**src/rtl/cursor_input.sv**
```systemverilog
// ---------------------------------------------------------------------------
// cursor_input
//   Turns three raw active-low pushbuttons into cursor moves and grid writes.
//   Each button is synchronized (two flops), debounced, and edge-detected
//   into a single-cycle press event. Down/right presses step the cursor over
//   a 9x9 grid with wrap-around. A place press captures the cursor position
//   and the num_select value into a write request that is held until the
//   grid accepts it with cell_wr_ready.
//
// Ports
//   clk            in   system clock, rising edge
//   reset_n        in   synchronous active-low reset
//   cursor_down    in   raw button, active-low, asynchronous
//   cursor_right   in   raw button, active-low, asynchronous
//   place_btn      in   raw button, active-low, asynchronous
//   num_select     in   [3:0] value to write; 0 clears, 1-9 digit, >9 invalid
//   cursor_row     out  [3:0] cursor row, 0-8
//   cursor_col     out  [3:0] cursor column, 0-8
//   cell_wr        out  write request valid
//   cell_wr_row    out  [3:0] row of pending write
//   cell_wr_col    out  [3:0] column of pending write
//   cell_wr_data   out  [3:0] value of pending write
//   cell_wr_ready  in   grid accepts write when cell_wr & cell_wr_ready
// ---------------------------------------------------------------------------
module cursor_input #(
  parameter int DEBOUNCE_CYCLES = 1000000
) (
  input  logic       clk,
  input  logic       reset_n,
  input  logic       cursor_down,
  input  logic       cursor_right,
  input  logic       place_btn,
  input  logic [3:0] num_select,
  output logic [3:0] cursor_row,
  output logic [3:0] cursor_col,
  output logic       cell_wr,
  output logic [3:0] cell_wr_row,
  output logic [3:0] cell_wr_col,
  output logic [3:0] cell_wr_data,
  input  logic       cell_wr_ready
);

  // Counter must be able to hold the value DEBOUNCE_CYCLES itself.
  localparam int CW = (DEBOUNCE_CYCLES < 1) ? 1 : $clog2(DEBOUNCE_CYCLES + 1);
  localparam logic [CW-1:0] CNT_MAX  = CW'(DEBOUNCE_CYCLES);
  localparam logic [CW-1:0] CNT_ZERO = {CW{1'b0}};
  localparam logic [CW-1:0] CNT_ONE  = CW'(1);

  // Button index within the 3-bit vectors.
  localparam int B_DOWN  = 0;
  localparam int B_RIGHT = 1;
  localparam int B_PLACE = 2;

  typedef enum logic [0:0] {
    ST_IDLE    = 1'b0,
    ST_PENDING = 1'b1
  } wr_state_t;

  logic [2:0]    w_raw;
  logic [2:0]    r_sync1;
  logic [2:0]    r_sync2;
  logic [2:0]    r_db_level;
  logic [CW-1:0] r_db_cnt [0:2];
  logic [2:0]    w_press;

  logic [3:0]    r_row;
  logic [3:0]    r_col;

  wr_state_t     r_state;
  wr_state_t     w_state_next;
  logic          w_capture;
  logic          r_cell_wr;
  logic [3:0]    r_wr_row;
  logic [3:0]    r_wr_col;
  logic [3:0]    r_wr_data;

  assign w_raw = {place_btn, cursor_right, cursor_down};

  // Two-flop synchronizer; released level (1) out of reset.
  always_ff @(posedge clk) begin
    if (!reset_n) begin
      r_sync1 <= 3'b111;
      r_sync2 <= 3'b111;
    end else begin
      r_sync1 <= w_raw;
      r_sync2 <= r_sync1;
    end
  end

  // Debouncers: count cycles of disagreement, adopt new level at the limit.
  always_ff @(posedge clk) begin
    if (!reset_n) begin
      r_db_level <= 3'b111;
      for (int i = 0; i < 3; i++) begin
        r_db_cnt[i] <= CNT_ZERO;
      end
    end else begin
      for (int i = 0; i < 3; i++) begin
        if (r_sync2[i] == r_db_level[i]) begin
          r_db_cnt[i] <= CNT_ZERO;
        end else if (r_db_cnt[i] == CNT_MAX) begin
          r_db_level[i] <= r_sync2[i];
          r_db_cnt[i]   <= CNT_ZERO;
        end else begin
          r_db_cnt[i] <= r_db_cnt[i] + CNT_ONE;
        end
      end
    end
  end

  // Press pulse: high exactly in the cycle the debounced level falls 1->0,
  // so a held button yields one event and a release yields none.
  always_comb begin
    w_press = 3'b000;
    for (int i = 0; i < 3; i++) begin
      w_press[i] = r_db_level[i] & ~r_sync2[i] & (r_db_cnt[i] == CNT_MAX);
    end
  end

  // Cursor position; down and right are independent and may both apply.
  always_ff @(posedge clk) begin
    if (!reset_n) begin
      r_row <= 4'd4;
      r_col <= 4'd4;
    end else begin
      if (w_press[B_DOWN]) begin
        r_row <= (r_row >= 4'd8) ? 4'd0 : r_row + 4'd1;
      end else begin
        r_row <= r_row;
      end
      if (w_press[B_RIGHT]) begin
        r_col <= (r_col >= 4'd8) ? 4'd0 : r_col + 4'd1;
      end else begin
        r_col <= r_col;
      end
    end
  end

  // Write FSM next-state: accept a valid place press only when idle.
  always_comb begin
    w_state_next = r_state;
    w_capture    = 1'b0;
    case (r_state)
      ST_IDLE: begin
        if (w_press[B_PLACE] && (num_select <= 4'd9)) begin
          w_state_next = ST_PENDING;
          w_capture    = 1'b1;
        end else begin
          w_state_next = ST_IDLE;
        end
      end
      ST_PENDING: begin
        if (cell_wr_ready) begin
          w_state_next = ST_IDLE;
        end else begin
          w_state_next = ST_PENDING;
        end
      end
      default: begin
        w_state_next = ST_IDLE;
      end
    endcase
  end

  // Write FSM state, request flag and captured fields. Capture uses the
  // pre-move cursor because r_row/r_col update on the same edge.
  always_ff @(posedge clk) begin
    if (!reset_n) begin
      r_state   <= ST_IDLE;
      r_cell_wr <= 1'b0;
      r_wr_row  <= 4'd0;
      r_wr_col  <= 4'd0;
      r_wr_data <= 4'd0;
    end else begin
      r_state   <= w_state_next;
      r_cell_wr <= (w_state_next == ST_PENDING);
      if (w_capture) begin
        r_wr_row  <= r_row;
        r_wr_col  <= r_col;
        r_wr_data <= num_select;
      end else begin
        r_wr_row  <= r_wr_row;
        r_wr_col  <= r_wr_col;
        r_wr_data <= r_wr_data;
      end
    end
  end

  assign cursor_row   = r_row;
  assign cursor_col   = r_col;
  assign cell_wr      = r_cell_wr;
  assign cell_wr_row  = r_wr_row;
  assign cell_wr_col  = r_wr_col;
  assign cell_wr_data = r_wr_data;

endmodule
```
**config.mk**
```make
export PLATFORM = ihp-sg13g2
export DESIGN_NAME = cursor_input
export DESIGN_NICKNAME = d
export VERILOG_FILES = /design/src/rtl/cursor_input.sv
export SDC_FILE = /design/constraint.sdc
export NUM_CORES = 1
export LEC_CHECK = 0
export ABC_AREA = 1
export BUFFER_PORTS_ARGS = -buffer_cell sg13g2_buf_2
export CAP_MARGIN = 30
export CELL_PAD_IN_SITES_DETAIL_PLACEMENT = 1
export CELL_PAD_IN_SITES_GLOBAL_PLACEMENT = 1
export CORE_MARGIN = 20
export CORE_UTILIZATION = 48
export CTS_CLUSTER_DIAMETER = 150
export DETAILED_ROUTE_END_ITERATION = 10
export PLACE_DENSITY = 0.81
export REMOVE_ABC_BUFFERS = 1
export SYNTH_ARGS = -nofsm -noshare
export SYNTH_HDL_FRONTEND = slang
export SYNTH_SLANG_ARGS = --single-unit
```
**constraint.sdc**
```tcl
create_clock -name clk -period 1.84 [get_ports clk]
set_input_delay 0.184 -clock clk [delete_from_list [all_inputs] [get_ports clk]]
set_output_delay 0.184 -clock clk [all_outputs]
set_load 0.01 [all_outputs]
```
==> results of run 1 <==
==> per-stage QoR <==
stage	area, um^2	setup WS, ns	setup TNS [ns]	hold WS [ns]
6_report	9460	0.0657	0	0.0516
4_1_cts	9100	0.0145	0	0.00604
3_3_place_gp	8630	0.133	0	0.254
3_5_place_dp	8630	0.0336	0	0.261
2_1_floorplan	8220	0.285	0	0.252
5_1_grt	9460	-0.0644	-0.338	0.0194
==> layer usage <==
layer / vias to the layer above / share of wire [%] / global-route usage (%)
Metal5: - / 0 / 0
Metal4: 0 / 1.5 / 0
Metal3: 49 / 42 / 10.6
Metal2: 1621 / 57 / 18.1
Metal1: 1957 / - / -
==> cells by family (layout without fill, tap and decap cells) <==
family	count (synthesis)	after routing	synth area share (%)
flip-flops	90	90	57.8
AND/OR/NAND/NOR	258	258	30.1
other	1	90	0.0951
buffers and inverters	85	195	6.30
AO/OA/AOI/OAI	45	45	5.35
XOR/XNOR	2	2	0.380
==> flip-flops by register name, indices dropped and copies added (netlist names) <==
name and count:
cursor_col 4, r_sync2 3, r_db_level 3, cell_wr_col 4
cursor_row 4, cell_wr_data 4, r_sync1 3, r_db_cnt 60
cell_wr 1, cell_wr_row 4
==> layout make-up <==
type                    instances  area, um^2  area share [%]
inverters                      77         423            4.47
multi-input cells             305        2750            29.1
tie cells                      90         653            6.91
flip-flops and latches         90        4420            46.7
clock inverters                 6        32.7           0.345
repair buffers                 95         787            8.33
clock buffers                  17         392            4.14
==> critical path, stage by stage, from the launching register on <==
cell	delay [ns]
sg13g2_dfrbpq_2	0.20
sg13g2_nand2_2	0.07
sg13g2_nor3_2	0.13
sg13g2_nand4_1	0.21
sg13g2_nor3_2	0.15
sg13g2_nand3_1	0.19
sg13g2_nor3_2	0.13
sg13g2_nand3_1	0.16
sg13g2_buf_2	0.12
sg13g2_nor2_2	0.08
sg13g2_and2_1	0.12
sg13g2_nor2_1	0.05
sg13g2_nor3_2	0.06
==> synth_stat cells (all sizes together) <==
cell type  number
nor3           71
and3            2
a21oi          20
nand4          14
nor4            9
nand3          16
tiehi           1
buf             8
nand2b         11
dfrbpq         90
nand2          36
and2            4
nor2b          12
nand3b          3
inv            77
and4            1
o21ai          25
nor2           79
xor2            2
==> power by group <==
group,switching (W),internal (W),total (W)
sequential,0.00000246,0.00262,0.00263
clock,0.000495,0.000666,0.00116
combinational,0.0000465,0.0000197,0.0000663
total,0.000544,0.00331,0.00385
==> what timing repair did <==
| action | in CTS | in global routing |
|---|---|---|
| hold endpoints to repair | 2 | 2 |
| setup buffers | 2 | 41 |
| pin swaps | 3 | 19 |
| gates resized for setup | 0 | 9 |
| hold buffers | 2 | 2 |
| endpoints found under the setup margin | 1 | 13 |
==> path summary, 6_finish.rpt <==
kind                endpoint  slack [ns]  cells past startpoint
max reg2reg  r_db_cnt[1][17]        0.07                     12
min                  cell_wr        0.05                      3
min reg2reg       r_sync2[1]        0.27                      1
max          r_db_cnt[1][17]        0.07                     12
==> placed cells by master (no fill, tap or decap), types with 3 or more instances in the layout <==
master                netlist  layout
sg13g2_and2_1               4       4
sg13g2_buf_2                0      34
sg13g2_nand2_2              3       4
sg13g2_nor3_2              12      13
sg13g2_inv_1               75      81
sg13g2_nor2b_1             11      11
sg13g2_dfrbpq_2             0       4
sg13g2_o21ai_1             25      25
sg13g2_nor2_1              79      77
sg13g2_nor4_1               9       9
sg13g2_nor3_1              59      58
sg13g2_nand3b_1             3       3
sg13g2_nand4_1             14      14
sg13g2_a21oi_1             20      20
sg13g2_tiehi                1      90
sg13g2_dlygate4sd3_1        0       4
sg13g2_nand3_1             16      16
sg13g2_nand2b_1            11      11
sg13g2_nand2_1             33      32
sg13g2_dfrbpq_1            90      86
sg13g2_buf_8                0      16
sg13g2_buf_1                8      57
==> impl_results.md, run 1 <==
- Result of the run: finished with violations
- Failing checks: max-fanout violations
- DIE HEIGHT: 166 um
- Worst Max-Slew Pin Slew: around 0.28 ns
- Setup CP Type: reg -> reg
- Vias per Instance: between 5 and 6
- Total power of the final layout: 0.00385 W
- Tap cells: 0
- Startpoint of the worst hold path: cell_wr_ready
- Reg-to-reg critical path startpoint: r_db_cnt[1][1]
- Sum of overflow across all layers after global routing: 0
- Synth Warn #: 1
- Fraction of synthesized cell area taken by the top area cell type: 57.8%
- Post-synthesis cell type with the largest combined area: sg13g2_dfrbpq_1
- Sum of routed wire length over all layers: 14200 um
- Post-synthesis cell type count: 23
- Power Dens Cells: 408 nW/um^2
- Share of the yosys chip area belonging to registers: between 50 and 60%
- Number of global-route vias before repair: ~3.8k
- Total half-perimeter wirelength after legalization and detailed placement: between 10000 and 15000 um
- Maximum level of the CTS H-tree: 4
- Starting density of the core: 50.2%
- WL Metal3: between 5000 and 6000 um
- Data required time of the critical path: 2.05 ns
- Area of the die: between 20000 and 30000 um^2
- Num ports: 31
- Layout filler cell count: 1056
- Placed cell count: 611
- Final hold viol count: 0
- Clock period minus worst slack: around 1.8 ns
- Antenna violations before repair: 0
- Number of diodes added for antenna fixing: 0
- Port Buf Inserts: 30
- Detailed-route wire length per cell: approximately 21 um
- Metal4 wire len: approximately 210 um
- Number of sinks driven by the clock tree: 90
- Count of final max-slew check failures: 0
- Total number of vias: ~3.6k
- Final setup viols: 0
- Arr. time, crit path: just under 2 ns
- Launching instance or port of the critical path: r_db_cnt[1][1]
- Critical path peak fanout: 3
- Pins over their fanout limit: 1
- Kind of start point of the critical path: register
- Synthesized cell area: 7630 um^2
- Worst-skew pair later-pin latency: ~0.34 ns
- Top post-synthesis cells by area: sg13g2_dfrbpq_1 58%, sg13g2_nor2_1 7.5%, sg13g2_nor3_1 7.0%
- Total number of nets in the final design: roughly 700
- Metal2 Wirelength: between 8000 and 9000 um
- Headroom to the max-slew limit: between 80% and 90%
- Largest clock skew in the final design: around 0.0044 ns
- Avg Cell Area, Syn: about 16 um^2
- Maximum number of pins on one net before global-route repair: 17
- Setup crit end kind: register
- Syn Inst Count: between 400 and 500
- Synth Register Bits: 90
- Synthesis-to-finish area growth: 23.9%
- Buffer levels on the longest clock path: 2
- Max VDD drop: between 5 and 6 mV
- Total global routing track utilization: 6.95%
- Max-cap check violation count: 0
- Min-Delay Path Class: in -> reg
- Number of routed nets with antenna violations: 0
- Core Rows: 32
- Die Wd: approximately 170 um
- Routability Congestion: between 0.5 and 0.6
- Share of final-layout standard cells stronger than drive strength 1: between 10 and 15%
- Number of standard cells in the layout, taps in and fillers out: approximately 700
- First-pass GRT wire length: between 20000 and 25000 um
- Total CTS buffers: 17
- CTS tree: done
- Static leakage: between 300 and 400 nW
- Starting DRC count in detailed routing: about 170
- Final routed DRC violation total: 0
- Utilization of the core after routing: between 60% and 70%
- Std-Cell Core Area: ~15000 um^2
- Clock root buffer master: sg13g2_buf_4
- Pre-antenna DRT Iters: 5
- Period utilization: ~96%
- Maximum clock rate: ~560 MHz
- Clock transition at the registers of the reported paths: 0.04 ns
Note: power is estimated with default switching activity, not from simulation.
==> run 2, diff against run 1 <==
- clock period: 1.84 -> 1.7 ns (I/O delays scaled with it)
==> run 2 against run 1 <==
The run ends with max-fanout violations, negative setup slack unresolved; non-clock buffer count grew 8; sequential cell count is the same; combinational power grew 7.4%; critical path type unchanged; core utilization grew 0.74 points.
==> impl_results.md, run 2 (synthesis results as in run 1) <==
- Result of the run: finished with violations (unchanged)
- Failing checks: max-fanout violations, negative setup slack (was max-fanout violations)
- Period utilization: 101% (was 96.4%)
- Static leakage: 315 nW (was 321 nW)
- Maximum clock rate: 582 MHz (was 564 MHz)
- Final Instance Area: 9570 um^2 (was 9460 um^2)
- Metal2 Wirelength: 8310 um (was 8030 um)
- Most common cell after layout, fill and taps aside: sg13g2_tiehi (unchanged)
- Maximum number of pins on one net before global-route repair: 17 (unchanged)
- DIE HEIGHT: 166 um (unchanged)
- Clock period minus worst slack: 1.72 ns (was 1.77 ns)
- Pre-CTS setup slack: -0.00491 ns (was 0.0336 ns)
- Min-Delay Endpoint: r_sync1[1] (was cell_wr)
- Total half-perimeter wirelength after legalization and detailed placement: 10500 um (about the same)
- Antenna violations before repair: 0 (unchanged)
- RSZ-0062 raised after global routing: true
- WHS Path Cells: 2 (was 3)
- Min-Delay Path Class: in -> reg (unchanged)
- Number of diodes added for antenna fixing: 0 (unchanged)
- First-pass GRT wire length: 22300 um (was 22800 um)
- Routability Congestion: 0.529 (was 0.533)
- Worst-skew pair later-pin latency: 0.34 ns (about the same)
- Pins over their fanout limit: 1 (unchanged)
- Core Rows: 32 (unchanged)
- Clock Power Share: 30.0% (was 30.1%)
- Area of the die: 27600 um^2 (unchanged)
- CTS tree: done (unchanged)
- Switching component of the power: 0.000581 W (was 0.000544 W)
- Setup CP Type: reg -> reg (unchanged)
- Total number of nets in the final design: 694 (was 686)
- Largest register by flop count: r_db_cnt (unchanged)
- Port Buf Inserts: 30 (unchanged)
- Final setup viols: 2 (was 0)
- Arr. time, crit path: 1.94 ns (was 1.99 ns)
- Std-Cell Core Area: 15200 um^2 (unchanged)
- Die Wd: 166 um (unchanged)
- Total internal power: 0.00358 W (was 0.00331 W)
- Sum of overflow across all layers after global routing: 0 (unchanged)
- Total global routing track utilization: 6.81% (was 6.95%)
- Worst Max-Slew Pin Slew: 0.255 ns (was 0.280 ns)
- Reg-to-reg critical path startpoint: r_db_cnt[0][1] (was r_db_cnt[1][1])
- Max VDD drop: 6.84 mV (was 5.17 mV)
- Post-route setup slack: -0.0178 ns (was 0.0657 ns)
- Post-Route Setup TNS: -0.0331 ns (was 0 ns)
- Final routed DRC violation total: 0 (unchanged)
- Pre-antenna DRT Iters: 4 (was 5)
- Reg power frac: 68.3% (was 68.1%)
- Total CTS buffers: 17 (unchanged)
- Buffer levels on the longest clock path: 2 (unchanged)
- Area of placed instances: 8690 um^2 (was 8630 um^2)
- Starting DRC count in detailed routing: 137 (was 168)
- Maximum level of the CTS H-tree: 4 (unchanged)
- Count of final max-slew check failures: 0 (unchanged)
- Metal4 wire len: 359 um (was 213 um)
- Clock root buffer master: sg13g2_buf_4 (unchanged)
- Data required time of the critical path: 1.92 ns (was 2.05 ns)
- Clock transition at the registers of the reported paths: 0.04 ns (about the same)
- Final hold viol count: 0 (unchanged)
- Sum of routed wire length over all layers: 14700 um (was 14200 um)
- Number of sinks driven by the clock tree: 90 (unchanged)
- Switch share: 14.0% (was 14.1%)
- Share of final-layout standard cells stronger than drive strength 1: 13.7% (was 11.3%)
- Commonest cells after routing, fill and taps aside: 90 x sg13g2_tiehi, 81 x sg13g2_inv_1, 81 x sg13g2_dfrbpq_1 (was 90 x sg13g2_tiehi, 86 x sg13g2_dfrbpq_1, 81 x sg13g2_inv_1)
- Critical R2R Capture: r_db_cnt[0][19] (was r_db_cnt[1][17])
- Starting density of the core: 50.2% (unchanged)
- Setup crit end kind: register (unchanged)
- Largest clock skew in the final design: 0.00372 ns (was 0.00440 ns)
- Num ports: 31 (unchanged)
- Vias per Instance: 5.40 (was 5.33)
- Critical path peak fanout: 3 (unchanged)
- Combinational power share: 1.7% (about the same)
- Power Dens Cells: 435 nW/um^2 (was 408 nW/um^2)
- Logic depth of the worst register-to-register path: 13 (was 12)
- Highest metal layer with signal wires: Metal4 (unchanged)
- Number of flip-flops in the largest register: 60 (unchanged)
- Max-cap check violation count: 0 (unchanged)
- Detailed-route wire length per cell: 21.4 um (was 20.9 um)
- Number of global-route vias before repair: 3705 (was 3759)
- Total number of vias: 3718 (was 3627)
- Reg-to-reg slack, setup: -0.02 ns (was 0.07 ns)
- Number of routed nets with antenna violations: 0 (unchanged)
- Headroom to the max-slew limit: 89.8% (was 88.8%)
- Synthesis-to-finish area growth: 25.4% (was 23.9%)
- Startpoint of the worst hold path: reset_n (was cell_wr_ready)
- Kind of start point of the critical path: register (unchanged)
- WL Metal3: 6070 um (was 5950 um)
- Tap cells: 0 (unchanged)
-- run 2: changes by cell type in the layout (fill, tap and decap cells not counted), sizes merged --
cell and change:
buf +9, dlygate4sd3 -1
-- run 2: stage by stage --
stage / cells / hold slack, ns / util, % / total power [W]
final: 688 / 0.0176 / 62.9 / 0.00416
after global routing: 688 / 0.00212 / 62.9 / 0.00428
after CTS: 648 / 0.0101 / 60.4 / 0.00419
after detailed placement: 618 / 0.261 / 57.1 / 0.00293
after global placement: 618 / 0.255 / 57.1 / 0.00293
after floorplan: 562 / 0.243 / - / 0.00291
-- run 2: final cells by class --
type	count	area, um^2
tie cells	90	653
flip-flops and latches	90	4430
multi-input cells	305	2790
fillers	1066	5640
inverters	77	426
repair buffers	103	847
clock inverters	6	32.7
clock buffers	17	392
-- run 2: how the worst max path moves through the flow --
stage,cells after the start,to,slack [ns],startpoint
finish,13,r_db_cnt[0][19],-0.02,r_db_cnt[0][1]
global route,12,r_db_cnt[2][19],-0.21,r_db_cnt[2][1]
CTS,11,r_db_cnt[0][19],0.004,r_db_cnt[0][0]
detailed placement,11,r_db_cnt[0][19],-0.005,r_db_cnt[0][0]
global placement,11,r_db_cnt[1][19],0.07,r_db_cnt[1][0]
floorplan,11,r_db_cnt[2][19],0.15,r_db_cnt[2][0]
-- run 2: power groups by stage --
stage,combinational (W),clock (W),sequential (W)
final,0.0000712,0.00125,0.00284
after global routing,0.0000815,0.00136,0.00284
after CTS,0.0000644,0.00128,0.00284
after detailed placement,0.0000595,0,0.00287
after global placement,0.0000581,0,0.00287
after floorplan,0.0000372,0,0.00287
-- run 2: critical path, stage by stage (launching register included) --
cell             delay [ns]
sg13g2_dfrbpq_2        0.19
sg13g2_nand2_2         0.07
sg13g2_nor3_2          0.12
sg13g2_nand4_1         0.11
sg13g2_buf_2           0.11
sg13g2_nor3_2          0.10
sg13g2_nand3_1         0.14
sg13g2_nor3_2          0.14
sg13g2_nand3_1         0.13
sg13g2_nor3_2          0.16
sg13g2_buf_2           0.13
sg13g2_nand3_1         0.10
sg13g2_nand2_2         0.06
sg13g2_nor2b_2         0.04
-- run 2: metal layers --
metal	GRT usage (%)	up-vias
Metal1	-	1973
Metal2	17.6	1671
Metal3	10.5	74
Metal4	0	0
Metal5	0	-
-- run 2: what timing repair did --
action                                 in CTS  in global routing
resized for setup                           0                 27
endpoints found under the hold margin       3                  0
setup buffers                               4                 41
hold buffers                                3                  0
pin swaps                                   4                 18
setup endpoints to repair                   1                 14
==> run 3, diff against run 2 <==
- CELL_PAD_IN_SITES_DETAIL_PLACEMENT: 1 -> not set
- CELL_PAD_IN_SITES_GLOBAL_PLACEMENT: 1 -> not set
- CORE_UTILIZATION: 48 -> 59
- PLACE_DENSITY: 0.81 -> 0.8
==> run 3 against run 2 <==
The run ends with max-fanout violations unresolved; global-route usage is 0.15 points higher; critical path depth is 1 lower; clock skew is 0.0019 ns higher; hold slack better by 0.014 ns; via count is 3.9% lower; register-to-register slack better by 0.03 ns; wire length is 16% lower; sequential share of layout area is 0.43 points higher; critical path type unchanged; critical endpoint is now r_db_cnt[1][17].
==> impl_results.md, run 3 (synthesis results as in run 1) <==
- Routability Congestion: 0.534 (was 0.529)
- Core Rows: 29 (was 32)
- Max-cap check violation count: 0 (unchanged)
- Total number of vias: 3573 (was 3718)
- Count of final max-slew check failures: 0 (unchanged)
- Total power of the final layout: 0.00414 W (was 0.00416 W)
- Pins over their fanout limit: 1 (unchanged)
- Std-Cell Core Area: 12400 um^2 (was 15200 um^2)
- Worst-case hold slack: 0.0318 ns (was 0.0176 ns)
- Setup crit end kind: register (unchanged)
- Final routed DRC violation total: 0 (unchanged)
- Worst Max-Slew Pin Slew: 0.196 ns (was 0.255 ns)
- Area of the die: 23600 um^2 (was 27600 um^2)
- First-pass GRT wire length: 19200 um (was 22300 um)
- Antenna violations before repair: 0 (unchanged)
- Starting DRC count in detailed routing: 241 (was 137)
- Metal2 Wirelength: 6870 um (was 8310 um)
- Num ports: 31 (unchanged)
- Number of sinks driven by the clock tree: 90 (unchanged)
- Period utilization: 99.2% (was 101%)
- Maximum clock rate: 593 MHz (was 582 MHz)
- Critical-path top delay cell: sg13g2_nand4_1 (was sg13g2_dfrbpq_2)
- Maximum number of pins on one net before global-route repair: 17 (unchanged)
- Arr. time, crit path: 1.89 ns (was 1.94 ns)
- Commonest cells after routing, fill and taps aside: 90 x sg13g2_tiehi, 81 x sg13g2_dfrbpq_1, 79 x sg13g2_inv_1 (was 90 x sg13g2_tiehi, 81 x sg13g2_inv_1, 81 x sg13g2_dfrbpq_1)
- Clock transition at the registers of the reported paths: 0.03 ns (was 0.04 ns)
- Total half-perimeter wirelength after legalization and detailed placement: 9000 um (was 10500 um)
- Max VDD drop: 5.91 mV (was 6.84 mV)
- CP cell instances: nand2_2, nor3_2, nand4_1, nor3_2, nand3_1, nor3_2, nand3_1, buf_1, nor2_2, and2_1, nor2_1, nor3_1 (was nand2_2, nor3_2, nand4_1, buf_2, nor3_2, nand3_1, nor3_2, nand3_1, nor3_2, buf_2, nand3_1, nand2_2, nor2b_2)
- Failing checks: max-fanout violations (was max-fanout violations, negative setup slack)
- Largest clock skew in the final design: 0.00560 ns (was 0.00372 ns)
- Total CTS buffers: 17 (unchanged)
- Number of global-route vias before repair: 3398 (was 3705)
- Clock period minus worst slack: 1.69 ns (was 1.72 ns)
- Share of final-layout standard cells stronger than drive strength 1: 13.4% (was 13.7%)
- Clock root buffer master: sg13g2_buf_4 (unchanged)
- DIE HEIGHT: 154 um (was 166 um)
- Pre-CTS setup slack: 0.0595 ns (was -0.00491 ns)
- CTS tree: done (unchanged)
- Pre-antenna DRT Iters: 4 (unchanged)
- Sum of routed wire length over all layers: 12400 um (was 14700 um)
- Most numerous cell on the critical path: sg13g2_nor3_2 (unchanged)
- Setup CP Type: reg -> reg (unchanged)
- Headroom to the max-slew limit: 92.2% (was 89.8%)
- Metal4 wire len: 291 um (was 359 um)
- Final setup viols: 0 (was 2)
- Power Dens Cells: 436 nW/um^2 (was 435 nW/um^2)
- Total global routing track utilization: 6.96% (was 6.81%)
- Post-Route Setup TNS: 0 ns (was -0.0331 ns)
- Number of flip-flops in the largest register: 60 (unchanged)
- Vias per Instance: 5.27 (was 5.40)
- Data required time of the critical path: 1.91 ns (was 1.92 ns)
- Min-Delay Path Class: in -> reg (unchanged)
- Synthesis-to-finish area growth: 24.2% (was 25.4%)
- Result of the run: finished with violations (unchanged)
- Number of diodes added for antenna fixing: 0 (unchanged)
- Detailed-route wire length per cell: 18.2 um (was 21.4 um)
- Total number of nets in the final design: 684 (was 694)
- Largest register by flop count: r_db_cnt (unchanged)
- WL Metal3: 5210 um (was 6070 um)
- Number of routed nets with antenna violations: 0 (unchanged)
- Static leakage: 229 nW (was 315 nW)
- RSZ-0062 raised after global routing: true (unchanged)
- Kind of start point of the critical path: register (unchanged)
- Maximum level of the CTS H-tree: 4 (unchanged)
- Worst-skew pair later-pin latency: 0.34 ns (about the same)
- Die Wd: 154 um (was 166 um)
- Longest individual stage delay on the worst path: 0.21 ns (was 0.19 ns)
- Buffer levels on the longest clock path: 2 (unchanged)
- Starting density of the core: 61.5% (was 50.2%)
- Sum of overflow across all layers after global routing: 0 (unchanged)
- Tap cells: 0 (unchanged)
- Port Buf Inserts: 30 (unchanged)
- Highest metal layer with signal wires: Metal4 (unchanged)
- Most common cell after layout, fill and taps aside: sg13g2_tiehi (unchanged)
- Final hold viol count: 0 (unchanged)
- Post-route setup slack: 0.0141 ns (was -0.0178 ns)
- Utilization of the core after routing: 76.4% (was 62.9%)
- Critical path peak fanout: 4 (was 3)
## run 3: cell count changes in the layout (fill, tap and decap cells not counted), moves of 2 or more
cell,before,now
sg13g2_buf_1,63,57
sg13g2_buf_2,36,33
sg13g2_inv_2,1,4
sg13g2_inv_1,81,79
sg13g2_nor3_1,56,58
sg13g2_nor3_2,15,13
## run 3: cell type report
type                            count  area (um^2)
Inverter                           77          426
Clock buffer                       17          392
Clock inverter                      6         32.7
Timing Repair Buffer               93          762
Sequential cell                    90         4430
Multi-Input combinational cell    305         2790
Fill cell                         537         2940
Tie cell                           90          653
## run 3: what timing repair did
action | CTS | global route
resized for setup | 0 | 25
hold buffers | 3 | 0
setup endpoints to repair | 0 | 14
setup buffers | 0 | 35
endpoints found under the hold margin | 3 | 0
## run 3: metal layers
| layer | up-vias | track usage [%] |
|---|---|---|
| Metal2 | 1562 | 17.8 |
| Metal5 | - | 0 |
| Metal4 | 0 | 0 |
| Metal3 | 56 | 10.9 |
| Metal1 | 1955 | - |
## run 3: power by group
group / internal, W / total, W / switching [W]
Sequential: 0.00284 / 0.00285 / 0.00000311
Combinational: 0.0000195 / 0.0000682 / 0.0000486
Clock: 0.000720 / 0.00122 / 0.000503
## run 3: per-stage QoR
step	std cells	cell area, um^2
2_1_floorplan	562	8220
3_3_place_gp	617	8680
3_5_place_dp	617	8680
4_1_cts	643	9150
5_1_grt	678	9480
6_report	678	9480
## run 3: worst paths after layout
check	startpoint	to	slack, ns	depth (start not counted)
setup / recovery	r_db_cnt[1][1]	r_db_cnt[1][17]	0.01	12
hold / removal	reset_n	r_sync1[2]	0.03	2
setup reg to reg	r_db_cnt[1][1]	r_db_cnt[1][17]	0.01	12
hold reg to reg	r_sync1[0]	r_sync2[0]	0.27	1
## run 3: critical path: cells and delay by family, from the launching register on
| kind | cells | cell delay, ns |
|---|---|---|
| buf+inv | 1 | 0.12 |
| flops | 1 | 0.20 |
| simple gates | 11 | 1.24 |
